<file path="config.mk">
export PLATFORM = ihp-sg13g2
export DESIGN_NAME = logic_gate_pipe
export DESIGN_NICKNAME = d
export VERILOG_FILES = /design/src/rtl/logic_gate_pipe.sv
export SDC_FILE = /design/constraint.sdc
export NUM_CORES = 1
export LEC_CHECK = 0
export BUFFER_PORTS_ARGS = -buffer_cell sg13g2_buf_1
export CORE_MARGIN = 22
export CORE_UTILIZATION = 40
export DETAILED_ROUTE_END_ITERATION = 10
export MAX_ROUTING_LAYER = Metal4
export SETUP_SLACK_MARGIN = 0.2
export SKIP_LAST_GASP = 1
export SYNTH_ARGS = -nofsm -noshare
export SYNTH_HDL_FRONTEND = slang
export SYNTH_SLANG_ARGS = --single-unit
</file>
<file path="constraint.sdc">
create_clock -name clk -period 1.4 [get_ports clk]
set_clock_uncertainty 0.05 [all_clocks]
set_input_delay 0.28 -clock clk [delete_from_list [all_inputs] [get_ports clk]]
set_output_delay 0.28 -clock clk [all_outputs]
set_load 0.005 [all_outputs]
</file>
<file path="src/rtl/logic_gate_pipe.sv">
// Registered bitwise logic-op element: eight ops on WIDTH-bit operands through a
// STAGES-deep valid/ready pipeline with collapsing bubbles and a transfer counter.
module logic_gate_pipe #(
    parameter int unsigned WIDTH  = 8,
    parameter int unsigned STAGES = 2,
    parameter int unsigned CNT_W  = 16
) (
    input  logic             clk,
    input  logic             rst,
    input  logic             in_valid,
    output logic             in_ready,
    input  logic [2:0]       op,
    input  logic [WIDTH-1:0] a,
    input  logic [WIDTH-1:0] b,
    output logic             out_valid,
    input  logic             out_ready,
    output logic [WIDTH-1:0] o,
    output logic [2:0]       out_op,
    output logic             busy,
    output logic [CNT_W-1:0] xfer_cnt
);

    localparam int unsigned LAST = STAGES - 1;

    typedef enum logic [2:0] {
        OP_NOT  = 3'd0,
        OP_BUF  = 3'd1,
        OP_AND  = 3'd2,
        OP_OR   = 3'd3,
        OP_XOR  = 3'd4,
        OP_NAND = 3'd5,
        OP_NOR  = 3'd6,
        OP_XNOR = 3'd7
    } op_e;

    typedef struct packed {
        logic [2:0]       op;
        logic [WIDTH-1:0] res;
    } beat_t;

    logic [STAGES-1:0] vld_q;
    logic [STAGES-1:0] vld_d;
    logic [STAGES-1:0] adv;
    beat_t             stg_q [STAGES];
    beat_t             stg_d [STAGES];
    logic [CNT_W-1:0]  cnt_q;
    logic [CNT_W-1:0]  cnt_d;
    logic [WIDTH-1:0]  res_c;
    logic              accept;

    // Operation applied to the incoming beat.
    always_comb begin
        res_c = '0;
        case (op_e'(op))
            OP_NOT:  res_c = ~a;
            OP_BUF:  res_c = a;
            OP_AND:  res_c = a & b;
            OP_OR:   res_c = a | b;
            OP_XOR:  res_c = a ^ b;
            OP_NAND: res_c = ~(a & b);
            OP_NOR:  res_c = ~(a | b);
            OP_XNOR: res_c = ~(a ^ b);
            default: res_c = '0;
        endcase
    end

    // A stage may advance unless it and every stage downstream of it are full while stalled.
    always_comb begin
        logic full_tail;
        adv       = '0;
        full_tail = 1'b0;
        for (int unsigned k = 0; k < STAGES; k++) begin
            full_tail = 1'b1;
            for (int unsigned j = k; j < STAGES; j++) begin
                full_tail = full_tail & vld_q[j];
            end
            adv[k] = out_ready | ~full_tail;
        end
    end

    assign in_ready = adv[0];
    assign accept   = in_valid & adv[0];

    // Data only moves with a valid beat, so an emptied stage keeps its last contents.
    always_comb begin
        vld_d = vld_q;
        stg_d = stg_q;
        cnt_d = cnt_q;
        if (adv[0]) begin
            vld_d[0] = accept;
            if (accept) begin
                stg_d[0].op  = op;
                stg_d[0].res = res_c;
            end
        end
        for (int unsigned k = 1; k < STAGES; k++) begin
            if (adv[k]) begin
                vld_d[k] = vld_q[k-1];
                if (vld_q[k-1]) begin
                    stg_d[k] = stg_q[k-1];
                end
            end
        end
        if (vld_q[LAST] & out_ready) begin
            cnt_d = cnt_q + CNT_W'(1);
        end
    end

    always_ff @(posedge clk or posedge rst) begin
        if (rst) begin
            vld_q <= '0;
            cnt_q <= '0;
            for (int unsigned k = 0; k < STAGES; k++) begin
                stg_q[k] <= '0;
            end
        end else begin
            vld_q <= vld_d;
            stg_q <= stg_d;
            cnt_q <= cnt_d;
        end
    end

    assign out_valid = vld_q[LAST];
    assign o         = stg_q[LAST].res;
    assign out_op    = stg_q[LAST].op;
    assign busy      = |vld_q;
    assign xfer_cnt  = cnt_q;

endmodule
</file>
* After elaboration in Yosys (flattened, before gate mapping)
Index checks and enable logic that the tools add are counted.
** Word-level totals
- Input bits :: 23
- Flip-flop bits (word level) :: 40
** Cells by class
- Add/sub/neg operators :: 1
- Reduce and logical (&&, ||, !) cells :: 4
- Equal/unequal tests :: 7
- Mux-type cells :: 1
- Bitwise operators :: 14
** Operators with widths (count)
- $pmux W8 S8 :: 1
- $not A8 Y8 :: 4
- $add A16 B1 Y16 const B :: 1
- $eq A3 B3 Y1 const B :: 4
- $and A8 B8 Y8 :: 1
- $or A8 B8 Y8 :: 1
- $xor A8 B8 Y8 :: 1
- $eq A3 B2 Y1 const B :: 2
- $reduce_and A2 Y1 :: 2
- $and A1 B1 Y1 :: 3
- $eq A3 B1 Y1 const B :: 1
- $logic_not A3 Y1 :: 1
- $not A1 Y1 :: 2
- $or A1 B1 Y1 :: 2
- $reduce_or A2 Y1 :: 1

* Depth between registers and ports, before layout
Gate-level depths: netlist of the first run.
- Depth in word-level cells :: 5
- Mapped depth :: 6
- Mapped depth without buffers :: 4

* Worst setup path before layout of the first run
Ideal clock, no wire load.
- Kind :: input to register
- Start :: input out_ready
- End :: register cnt_q[9], in the netlist xfer_cnt[9]
- Arrival time :: 0.909 ns
- Setup time :: 0.123 ns
- Stages on the path :: 5
- Path slack :: 0.318 ns
- Required time :: 1.227 ns
- Path through :: and4_1 -> and4_1 -> buf_8 -> nand4_1 -> xnor2_1
** On the way
- Cells in the longest elaborated chain, start to end :: 1
** Ends and longest elaborated chain
- start: declaration :: line 16 : input logic out_ready,
- $and A1 B1 Y1 :: line 104 : if (vld_q[LAST] & out_ready) begin
- end signal: assignment :: line 119 : cnt_q <= cnt_d;
- end: declaration :: line 46 : logic [CNT_W-1:0] cnt_q;
Every way passes these cells.
A chain may end at the register's enable or synchronous reset.

* Final worst setup path of the first run
- Start :: register vld_q[1]
- End :: register cnt_q[13], in the netlist xfer_cnt[13]
** On the way
- Cells in the longest elaborated chain, start to end :: 1
** Ends and longest elaborated chain
- start: declaration :: line 41 : logic [STAGES-1:0] vld_q;
- start signal: assignment :: line 117 : vld_q <= vld_d;
- $and A1 B1 Y1 :: line 104
Every way passes these cells.

==> results.json, run 1 <==
{
  "tightest_slew_ns": 0.2656,
  "tritoncts": "done",
  "synth_compound_area_frac": 0.1480,
  "drv_slew": 0,
  "area_growth_pct": 12.20,
  "preCtsSetupSlack_ns": 0.1275,
  "tap_cells": 0,
  "drv_fanout": 0,
  "yosys-top-cells-area": "dfrbpq_1, mux2_1, nand2b_1",
  "end_kind": "flip-flop",
  "cts_max_level": 3,
  "synth_comb_area_leader": "simple AND/OR/NAND/NOR gates",
  "synth_top_area_share": 0.4758,
  "vdd_ir_drop_max_uv": 4342,
  "seqPwrFrac": 0.680,
  "pwr-share-clk": 0.167,
  "vias": 1769,
  "clock-sinks": 40,
  "setup_ws_ns": 0.2641,
  "rrSetupSlack_ns": 0.26,
  "dieArea_sq_um": 21160,
  "layout_common_cells": "buf_1, dfrbpq_1, nand2b_1",
  "run_status": "finished clean",
  "finalSetupViolCount": 0,
  "p_per_area_nw_per_um2": 614.7,
  "clk_pin_slew_worst_paths_ns": 0.04,
  "initial_utilization": 0.4138,
  "grt_max_degree": 9,
  "cts_max_path_buffers": 2,
  "core_sq_um": 9954,
  "fmax_mhz": 880.3,
  "diodes": 0,
  "netlist_area_sq_um": 4119,
  "tns_ns": 0,
  "crit_path_start_kind": "flip-flop",
  "final_layout_size_suffix_gt1_frac": 0.04918,
  "routabilityCongestion": 0.6565,
  "ys_seq_area_frac": 0.4758,
  "synth-seq-cells": 40,
  "insertion_delay_ns": 0.22,
  "switchingPower_mw": 0.5507,
  "synthDistinctLibCells": 26,
  "drc": 0,
  "syn_area_per_cell_sq_um": 17.09,
  "postSynthNetCount": 264,
  "final_common_cell": "buf_1",
  "path_class": "flip-flop to flip-flop",
  "cts_resized": 0,
  "min_path_cells": 2,
  "dr.first_iter.drc_count": 83,
  "firstDrtPassIters": 4,
  "wire_per_inst_um": 23.03,
  "grt_use_total": 0.06393,
  "cts_setup_buffers": 0,
  "cts-root-buf": "buf_4",
  "postRouteWirelength_mm": 7.024,
  "period_share": 0.8114,
  "finish.net_count": 330,
  "gr-total-overflow": 0,
  "yosysTopAreaCell": "dfrbpq_1",
  "holdCritPathClass": "input port to flip-flop",
  "postCtsHoldBufs": 0,
  "rsz0062_at_grt": "false",
  "p_total_mw": 2.841,
  "grt_pass1_wl_mm": 11.12,
  "antenna_found_initial": 0,
  "p_int_mw": 2.290,
  "portBuffers": 52,
  "synth_xor_area_frac": 0.05639,
  "cap_viol_max_count": 0,
  "synthSimpleGateAreaFrac": 0.2000,
  "die_h_um": 145.5,
  "hold_viol_final": 0,
  "comb_power_share": 0.153,
  "viasPerCell": 5.800,
  "netSwitchingFraction": 0.1938,
  "synth_warnings": 1,
  "pin_count": 53,
  "synth_mux_area_frac": 0.06167,
  "die_w_um": 145.5,
  "p_leak_nw": 353.3,
  "crit_arrival_ns": 1.19,
  "reg2regPathDepth": 4,
  "max_slew_margin": 0.8941,
  "cts_buffers": 9,
  "rows": 26,
  "synthCells": 241,
  "first_global_vias": 1876,
  "cp.required_ns": 1.46,
  "period_needed_ns": 1.136,
  "crit_fanout": 8,
  "place_hpwl_mm": 5.693,
  "ant_nets": 0
}
[cell type report]
cell class,count,area (sq um)
Sequential cell,40,1960
Multi-Input combinational cell,172,1920
Clock buffer,9,130.6
Fill cell,608,5333
Inverter,4,25.40
Timing Repair Buffer,80,586.1
[registers in the layout, summed over array words and instances (netlist names)]
| name | count |
|---|---|
| vld_q | 2 |
| stg_q | 11 |
| out_op | 3 |
| o | 8 |
| xfer_cnt | 16 |
[synthesized netlist by cell type]
master    number
dfrbpq_1      40
nand2b_1      27
buf_1         17
a21o_1        16
a21oi_1       16
o21ai_1       16
mux2_1        14
xnor2_1       13
and2_1        11
nand3b_1       9
nor2_1         9
a221oi_1       8
nor2b_1        8
buf_2          6
nand2_1        6
nand4_1        6
nand3_1        4
inv_1          3
xor2_1         3
and4_1         2
nor4_1         2
buf_4          1
buf_8          1
inv_2          1
nor4_2         1
or2_1          1
[power by group through the flow]
stage	Combinational (mW)	Clock, mW	Sequential (mW)
3_3_place_gp	0.439	0	1.95
6_report	0.435	0.475	1.93
5_1_grt	0.493	0.529	1.96
2_1_floorplan	0.301	0	1.92
3_5_place_dp	0.445	0	1.95
4_1_cts	0.447	0.494	1.94
[worst max-delay path: stages (launching register included)]
cell	delay, ns
dfrbpq_1	0.25
and4_1	0.20
and4_1	0.25
nand4_1	0.17
xnor2_1	0.11
[worst paths after layout]
path | from | end
max | vld_q[1]$_DFFE_PP0P_ | xfer_cnt[13]$_DFFE_PP0P_
min | in_valid | vld_q[0]$_DFFE_PP0P_
max reg2reg | vld_q[1]$_DFFE_PP0P_ | xfer_cnt[13]$_DFFE_PP0P_
min reg2reg | xfer_cnt[15]$_DFFE_PP0P_ | xfer_cnt[15]$_DFFE_PP0P_
max in group asynchronous | rst | vld_q[1]$_DFFE_PP0P_
min in group asynchronous | rst | out_op[0]$_DFFE_PP0P_
[per-stage QoR]
stage | cell area (sq um) | utilization | std cells | hold slack (ns)
3_5_place_dp | 4491 | 0.4511 | 296 | 0.2204
2_1_floorplan | 4121 | - | 241 | 0.2178
4_1_cts | 4621 | 0.4643 | 305 | 0.1607
3_3_place_gp | 4491 | 0.4511 | 296 | 0.2182
5_1_grt | 4621 | 0.4643 | 305 | 0.1667
6_report | 4621 | 0.4643 | 305 | 0.1725
[metal layers]
layer,GRT usage,wire length [um],vias to the layer above
Metal3,0.07829,3437,13
Metal2,0.1088,3547,768
Metal4,0,39,0
Metal1,-,-,988
Metal5,-,0,-
[cell families after synthesis]
logic type                after synthesis
AOI/OAI and AO/OA                      56
xor gates and xnor gates               16
buffers and inverters                  29
DFF                                    40
muxes                                  14
and+or+nand+nor                        86
Power figures use the tool's default switching activity.
==> inputs of run 2 (changes only) <==
Clock period 1.4 ns to 1.1 ns, I/O delays scaled along.
==> run 2 against run 1 <==
- clock-buffer cell count increased by 7
- cell count increased by 16%
- sequential power increased by 26%
- sequential share of layout area decreased by 4.9 points
- via count increased by 10%
- global-route usage increased by 0.85 points
- critical path depth increased by 1
- worst setup slack got worse by 0.21 ns
- die area unchanged
- routed wire length increased by 13%
==> results.json, run 2 (synthesis gave the netlist of run 1 again) <==
{
  "drc": 0,
  "final_layout_size_suffix_gt1_frac": 0.1977,
  "cts_max_level": 3,
  "cts_max_path_buffers": 2,
  "path_class": "flip-flop to flip-flop",
  "vdd_ir_drop_max_uv": 5865,
  "cts-root-buf": "buf_4",
  "portBuffers": 52,
  "postRouteWirelength_mm": 7.911,
  "area_growth_pct": 27.97,
  "vias": 1952,
  "viasPerCell": 5.514,
  "multi_input_area_sq_um": 1992,
  "clk_pin_slew_worst_paths_ns": 0.04,
  "largest_reg_flops": 16,
  "instances_no_fill": 354,
  "postCtsHoldBufs": 0,
  "tap_cells": 0,
  "fin_area_sq_um": 5271,
  "wire_per_inst_um": 22.35,
  "fin_hold_ws_ns": 0.1142,
  "max_slew_margin": 0.9121,
  "end_kind": "flip-flop",
  "layout_common_cells": "buf_1, dfrbpq_1, nand2b_1, buf_2",
  "fillerInstances": 571,
  "period_needed_ns": 1.046,
  "grt_pass1_wl_mm": 12.38,
  "rsz0062_at_grt": "true",
  "place_inst": 319,
  "period_share": 0.9511,
  "tightest_slew_ns": 0.2203,
  "place_hpwl_mm": 6.022,
  "finish.net_count": 372,
  "holdCritPathClass": "input port to flip-flop",
  "grt_max_degree": 9,
  "cap_viol_max_count": 0,
  "crit_path_start_kind": "flip-flop",
  "routabilityCongestion": 0.6702,
  "final_common_cell": "buf_1",
  "ant_nets": 0,
  "cts_buffers": 9,
  "firstDrtPassIters": 4,
  "p_per_area_nw_per_um2": 748.8,
  "drv_slew": 0,
  "tritoncts": "done",
  "gr-total-overflow": 0,
  "grt_use_total": 0.07238,
  "rows": 26,
  "clock-sinks": 40,
  "hold_viol_final": 0,
  "insertion_delay_ns": 0.23,
  "crit_fanout": 6,
  "preCtsSetupSlack_ns": -0.04410,
  "core_sq_um": 9954,
  "register_area_sq_um": 1976,
  "first_global_vias": 2042,
  "antenna_found_initial": 0,
  "dr.first_iter.drc_count": 108,
  "initial_utilization": 0.4138,
  "pin_count": 53,
  "place_area_sq_um": 4750,
  "finalSetupViolCount": 0,
  "dieArea_sq_um": 21160,
  "p_leak_nw": 324.4,
  "cp.required_ns": 1.15,
  "diodes": 0,
  "drv_fanout": 0,
  "run_status": "finished clean",
  "tns_ns": 0,
  "fmax_mhz": 955.8,
  "setup_ws_ns": 0.05378,
  "crit_arrival_ns": 1.10,
  "die_h_um": 145.5,
  "die_w_um": 145.5
}
## run 2: cell types whose count changed in the layout (fill, tap and decap cells not counted), moves of 2 or more
cell      before  now
a21oi_1       16   14
a21oi_2        0    2
buf_1         77   97
buf_2          3   21
buf_8          0   10
dfrbpq_1      40   31
dfrbpq_2       0    9
nand2_1        6    4
nand2_2        0    2
nor2_1         9    1
nor2_2         0    8
nor4_1         2    0
nor4_2         1    3
## run 2: stage by stage
step	power (mW)	utilization
after detailed placement	3.123	0.4772
after CTS	3.912	0.5190
final	3.947	0.5295
after floorplan	2.845	-
after global routing	4.147	0.5295
after global placement	3.106	0.4772
## run 2: path summary, 6_finish.rpt
kind | from | endpoint | slack, ns | cells after the start
setup / recovery | xfer_cnt[0]$_DFFE_PP0P_ | xfer_cnt[6]$_DFFE_PP0P_ | 0.05 | 5
hold / removal | in_valid | vld_q[0]$_DFFE_PP0P_ | 0.11 | 2
setup reg to reg | xfer_cnt[0]$_DFFE_PP0P_ | xfer_cnt[6]$_DFFE_PP0P_ | 0.05 | 5
hold reg to reg | xfer_cnt[15]$_DFFE_PP0P_ | xfer_cnt[15]$_DFFE_PP0P_ | 0.23 | 1
max in group asynchronous | rst | xfer_cnt[3]$_DFFE_PP0P_ | 0.52 | 3
min in group asynchronous | rst | out_op[0]$_DFFE_PP0P_ | 0.19 | 2
## run 2: metal layers
layer	global-route usage	wire, um	share of wire	vias up
Metal2	0.1306	4192	0.53	854
Metal4	0	63	0.0080	0
Metal3	0.08306	3654	0.46	18
Metal5	-	0	0	-
Metal1	-	-	-	1080
## run 2: area by class of cell
| cell class | count | share of cell area |
|---|---|---|
| multi-input combinational | 172 | 0.3780 |
| timing repair buffer | 122 | 0.2076 |
| inverter | 4 | 0.005164 |
| clock buffer | 16 | 0.03442 |
| sequential | 40 | 0.3749 |
## run 2: power breakdown
group / internal [mW] / switching (mW) / total (mW)
Combinational: 0.461 / 0.345 / 0.806
Sequential: 2.32 / 0.117 / 2.44
Clock: 0.371 / 0.328 / 0.699
Total: 3.16 / 0.790 / 3.95
## run 2: critical path, cell delays in order (launching register included)
cell      delay [ns]
dfrbpq_2        0.21
and4_1          0.19
and4_2          0.22
buf_1           0.10
buf_1           0.08
xnor2_1         0.08
## run 2: what timing repair did
item	in CTS	in global routing
setup endpoints to repair	35	44
gates resized for setup	33	16
hold endpoints to repair	0	0
setup buffers	13	6
pin swaps	13	6
==> inputs of run 3 (changes only) <==
Settings changed: CORE_UTILIZATION 40 to 55, PLACE_DENSITY set to 0.81, SETUP_SLACK_MARGIN 0.2 to not set.
==> run 3 against run 2 <==
- cell count decreased by 7.9%
- utilization is 16 points higher
- die area is 19% lower
- global-route usage is 1.1 points higher
- critical path type unchanged
- clock-buffer cell count down 7
- first-iteration DRC count shrank 57%
- worst setup slack gained 0.015 ns
- largest power group unchanged
- hold slack gained 0.0075 ns
- non-clock buffer count decreased by 21
- routed wire length decreased by 9.0%
- combinational power fell by 15%
- total power down 6.4%
==> results.json, run 3 (synthesis gave the netlist of run 1 again) <==
{
  "layout_common_cells": "buf_1, dfrbpq_1, nand2b_1",
  "max_slew_margin": 0.9063,
  "dieArea_sq_um": 17040,
  "first_global_vias": 1989,
  "viasPerCell": 5.936,
  "grt_use_total": 0.08316,
  "final_common_cell": "buf_1",
  "vias": 1935,
  "drv_fanout": 0,
  "p_per_area_nw_per_um2": 750.8,
  "cts_buffers": 9,
  "gr-total-overflow": 0,
  "p_leak_nw": 172.7,
  "reg2regPathDepth": 5,
  "drv_slew": 0,
  "period_needed_ns": 1.031,
  "tap_cells": 0,
  "largest_reg_flops": 16,
  "crit_arrival_ns": 1.08,
  "cp_num_buf_inv": 1,
  "pin_count": 53,
  "rows": 22,
  "run_status": "finished clean",
  "antenna_found_initial": 0,
  "cts_max_level": 3,
  "holdCritPathClass": "input port to flip-flop",
  "routabilityCongestion": 0.6658,
  "fillerInstances": 339,
  "portBuffers": 52,
  "postRouteWirelength_mm": 7.196,
  "end_kind": "flip-flop",
  "final_layout_size_suffix_gt1_frac": 0.1012,
  "hold_end": "vld_q[0]$_DFFE_PP0P_",
  "critical_path.max_stage_delay_ns": 0.23,
  "tritoncts": "done",
  "min_path_cells": 2,
  "tightest_slew_ns": 0.2350,
  "rrSetupSlack_ns": 0.07,
  "area_growth_pct": 19.52,
  "wire_per_inst_um": 22.07,
  "crit_fanout": 6,
  "grt_max_degree": 9,
  "ant_nets": 0,
  "insertion_delay_ns": 0.21,
  "clk_pin_slew_worst_paths_ns": 0.04,
  "core_sq_um": 7185,
  "dr.first_iter.drc_count": 46,
  "fmax_mhz": 969.6,
  "crit_family": "simple AND/OR/NAND/NOR gates",
  "crit_chain": "and4_1, and4_2, buf_1, nand2_1, xnor2_1",
  "finish.net_count": 351,
  "crit_path_start_kind": "flip-flop",
  "finalSetupViolCount": 0,
  "diodes": 0,
  "cts-root-buf": "buf_4",
  "period_share": 0.9376,
  "cp.required_ns": 1.14,
  "die_w_um": 130.5,
  "setup_ws_ns": 0.06861,
  "rsz0062_at_grt": "false",
  "multi_input_area_sq_um": 1921,
  "r2r_start": "vld_q[1]$_DFFE_PP0P_",
  "vdd_ir_drop_max_uv": 4517,
  "cts_max_path_buffers": 2,
  "tns_ns": 0,
  "path_class": "flip-flop to flip-flop",
  "grt_pass1_wl_mm": 11.84,
  "place_hpwl_mm": 5.919,
  "initial_utilization": 0.5732,
  "firstDrtPassIters": 4,
  "drc": 0,
  "register_area_sq_um": 1961,
  "cap_viol_max_count": 0,
  "preCtsSetupSlack_ns": -0.08318,
  "die_h_um": 130.5,
  "reg2reg_to": "xfer_cnt[7]$_DFFE_PP0P_",
  "slowest_stage": "and4_2",
  "clock-sinks": 40,
  "hold_viol_final": 0,
  "hold_start": "in_valid"
}
[run 3: cell count changes in the layout (fill, tap and decap cells not counted), moves of 8 or more]
cell,delta
nor2_2,-8
dfrbpq_1,+8
buf_1,-15
buf_2,-10
dfrbpq_2,-8
nor2_1,+8
[run 3: area by class of cell]
type                            instances  share of cell area
Multi-Input combinational cell        172              0.3903
Sequential cell                        40              0.3985
Timing Repair Buffer                  101              0.1795
Inverter                                4            0.005160
Clock buffer                            9             0.02654
[run 3: how the worst max path moves through the flow]
stage	slack, ns	start	end	cells after the start
after floorplan	0.04	vld_q[1]$_DFFE_PP0P_	xfer_cnt[9]$_DFFE_PP0P_	5
after global placement	-0.03	op[0]	stg_q[18]$_DFFE_PP0P_	6
after detailed placement	-0.08	op[2]	stg_q[16]$_DFFE_PP0P_	7
after CTS	0.03	vld_q[1]$_DFFE_PP0P_	in_ready	4
after global routing	0.005	xfer_cnt[10]$_DFFE_PP0P_	xfer_cnt[15]$_DFFE_PP0P_	4
final	0.07	vld_q[1]$_DFFE_PP0P_	xfer_cnt[7]$_DFFE_PP0P_	5
[run 3: metrics by stage]
stage / instance area, sq um / power [mW] / utilization / hold WS, ns / std cells
2_1_floorplan: 4121 / 2.825 / - / 0.2178 / 241
3_3_place_gp: 4772 / 3.103 / 0.6641 / 0.2185 / 317
3_5_place_dp: 4772 / 3.148 / 0.6641 / 0.2237 / 317
4_1_cts: 4904 / 3.725 / 0.6826 / 0.1150 / 326
5_1_grt: 4922 / 3.856 / 0.6851 / 0.1119 / 326
6_report: 4922 / 3.696 / 0.6851 / 0.1217 / 326
[run 3: power by group]
part | switching, mW | total, mW | internal, mW
clock | 0.278 | 0.577 | 0.299
combinational | 0.319 | 0.687 | 0.368
sequential | 0.116 | 2.43 | 2.32
[run 3: timing repair]
action	in CTS	in global routing
gates resized for setup	1	3
hold buffers	0	0
endpoints found under the setup margin	1	3
setup buffers	0	0
pin swaps	0	3
[run 3: per-layer routing]
metal | vias up | GRT usage | wire length [um]
Metal5 | - | - | 0
Metal4 | 0 | 0 | 130
Metal3 | 36 | 0.08805 | 3050
Metal2 | 860 | 0.1598 | 4016
Metal1 | 1039 | - | -
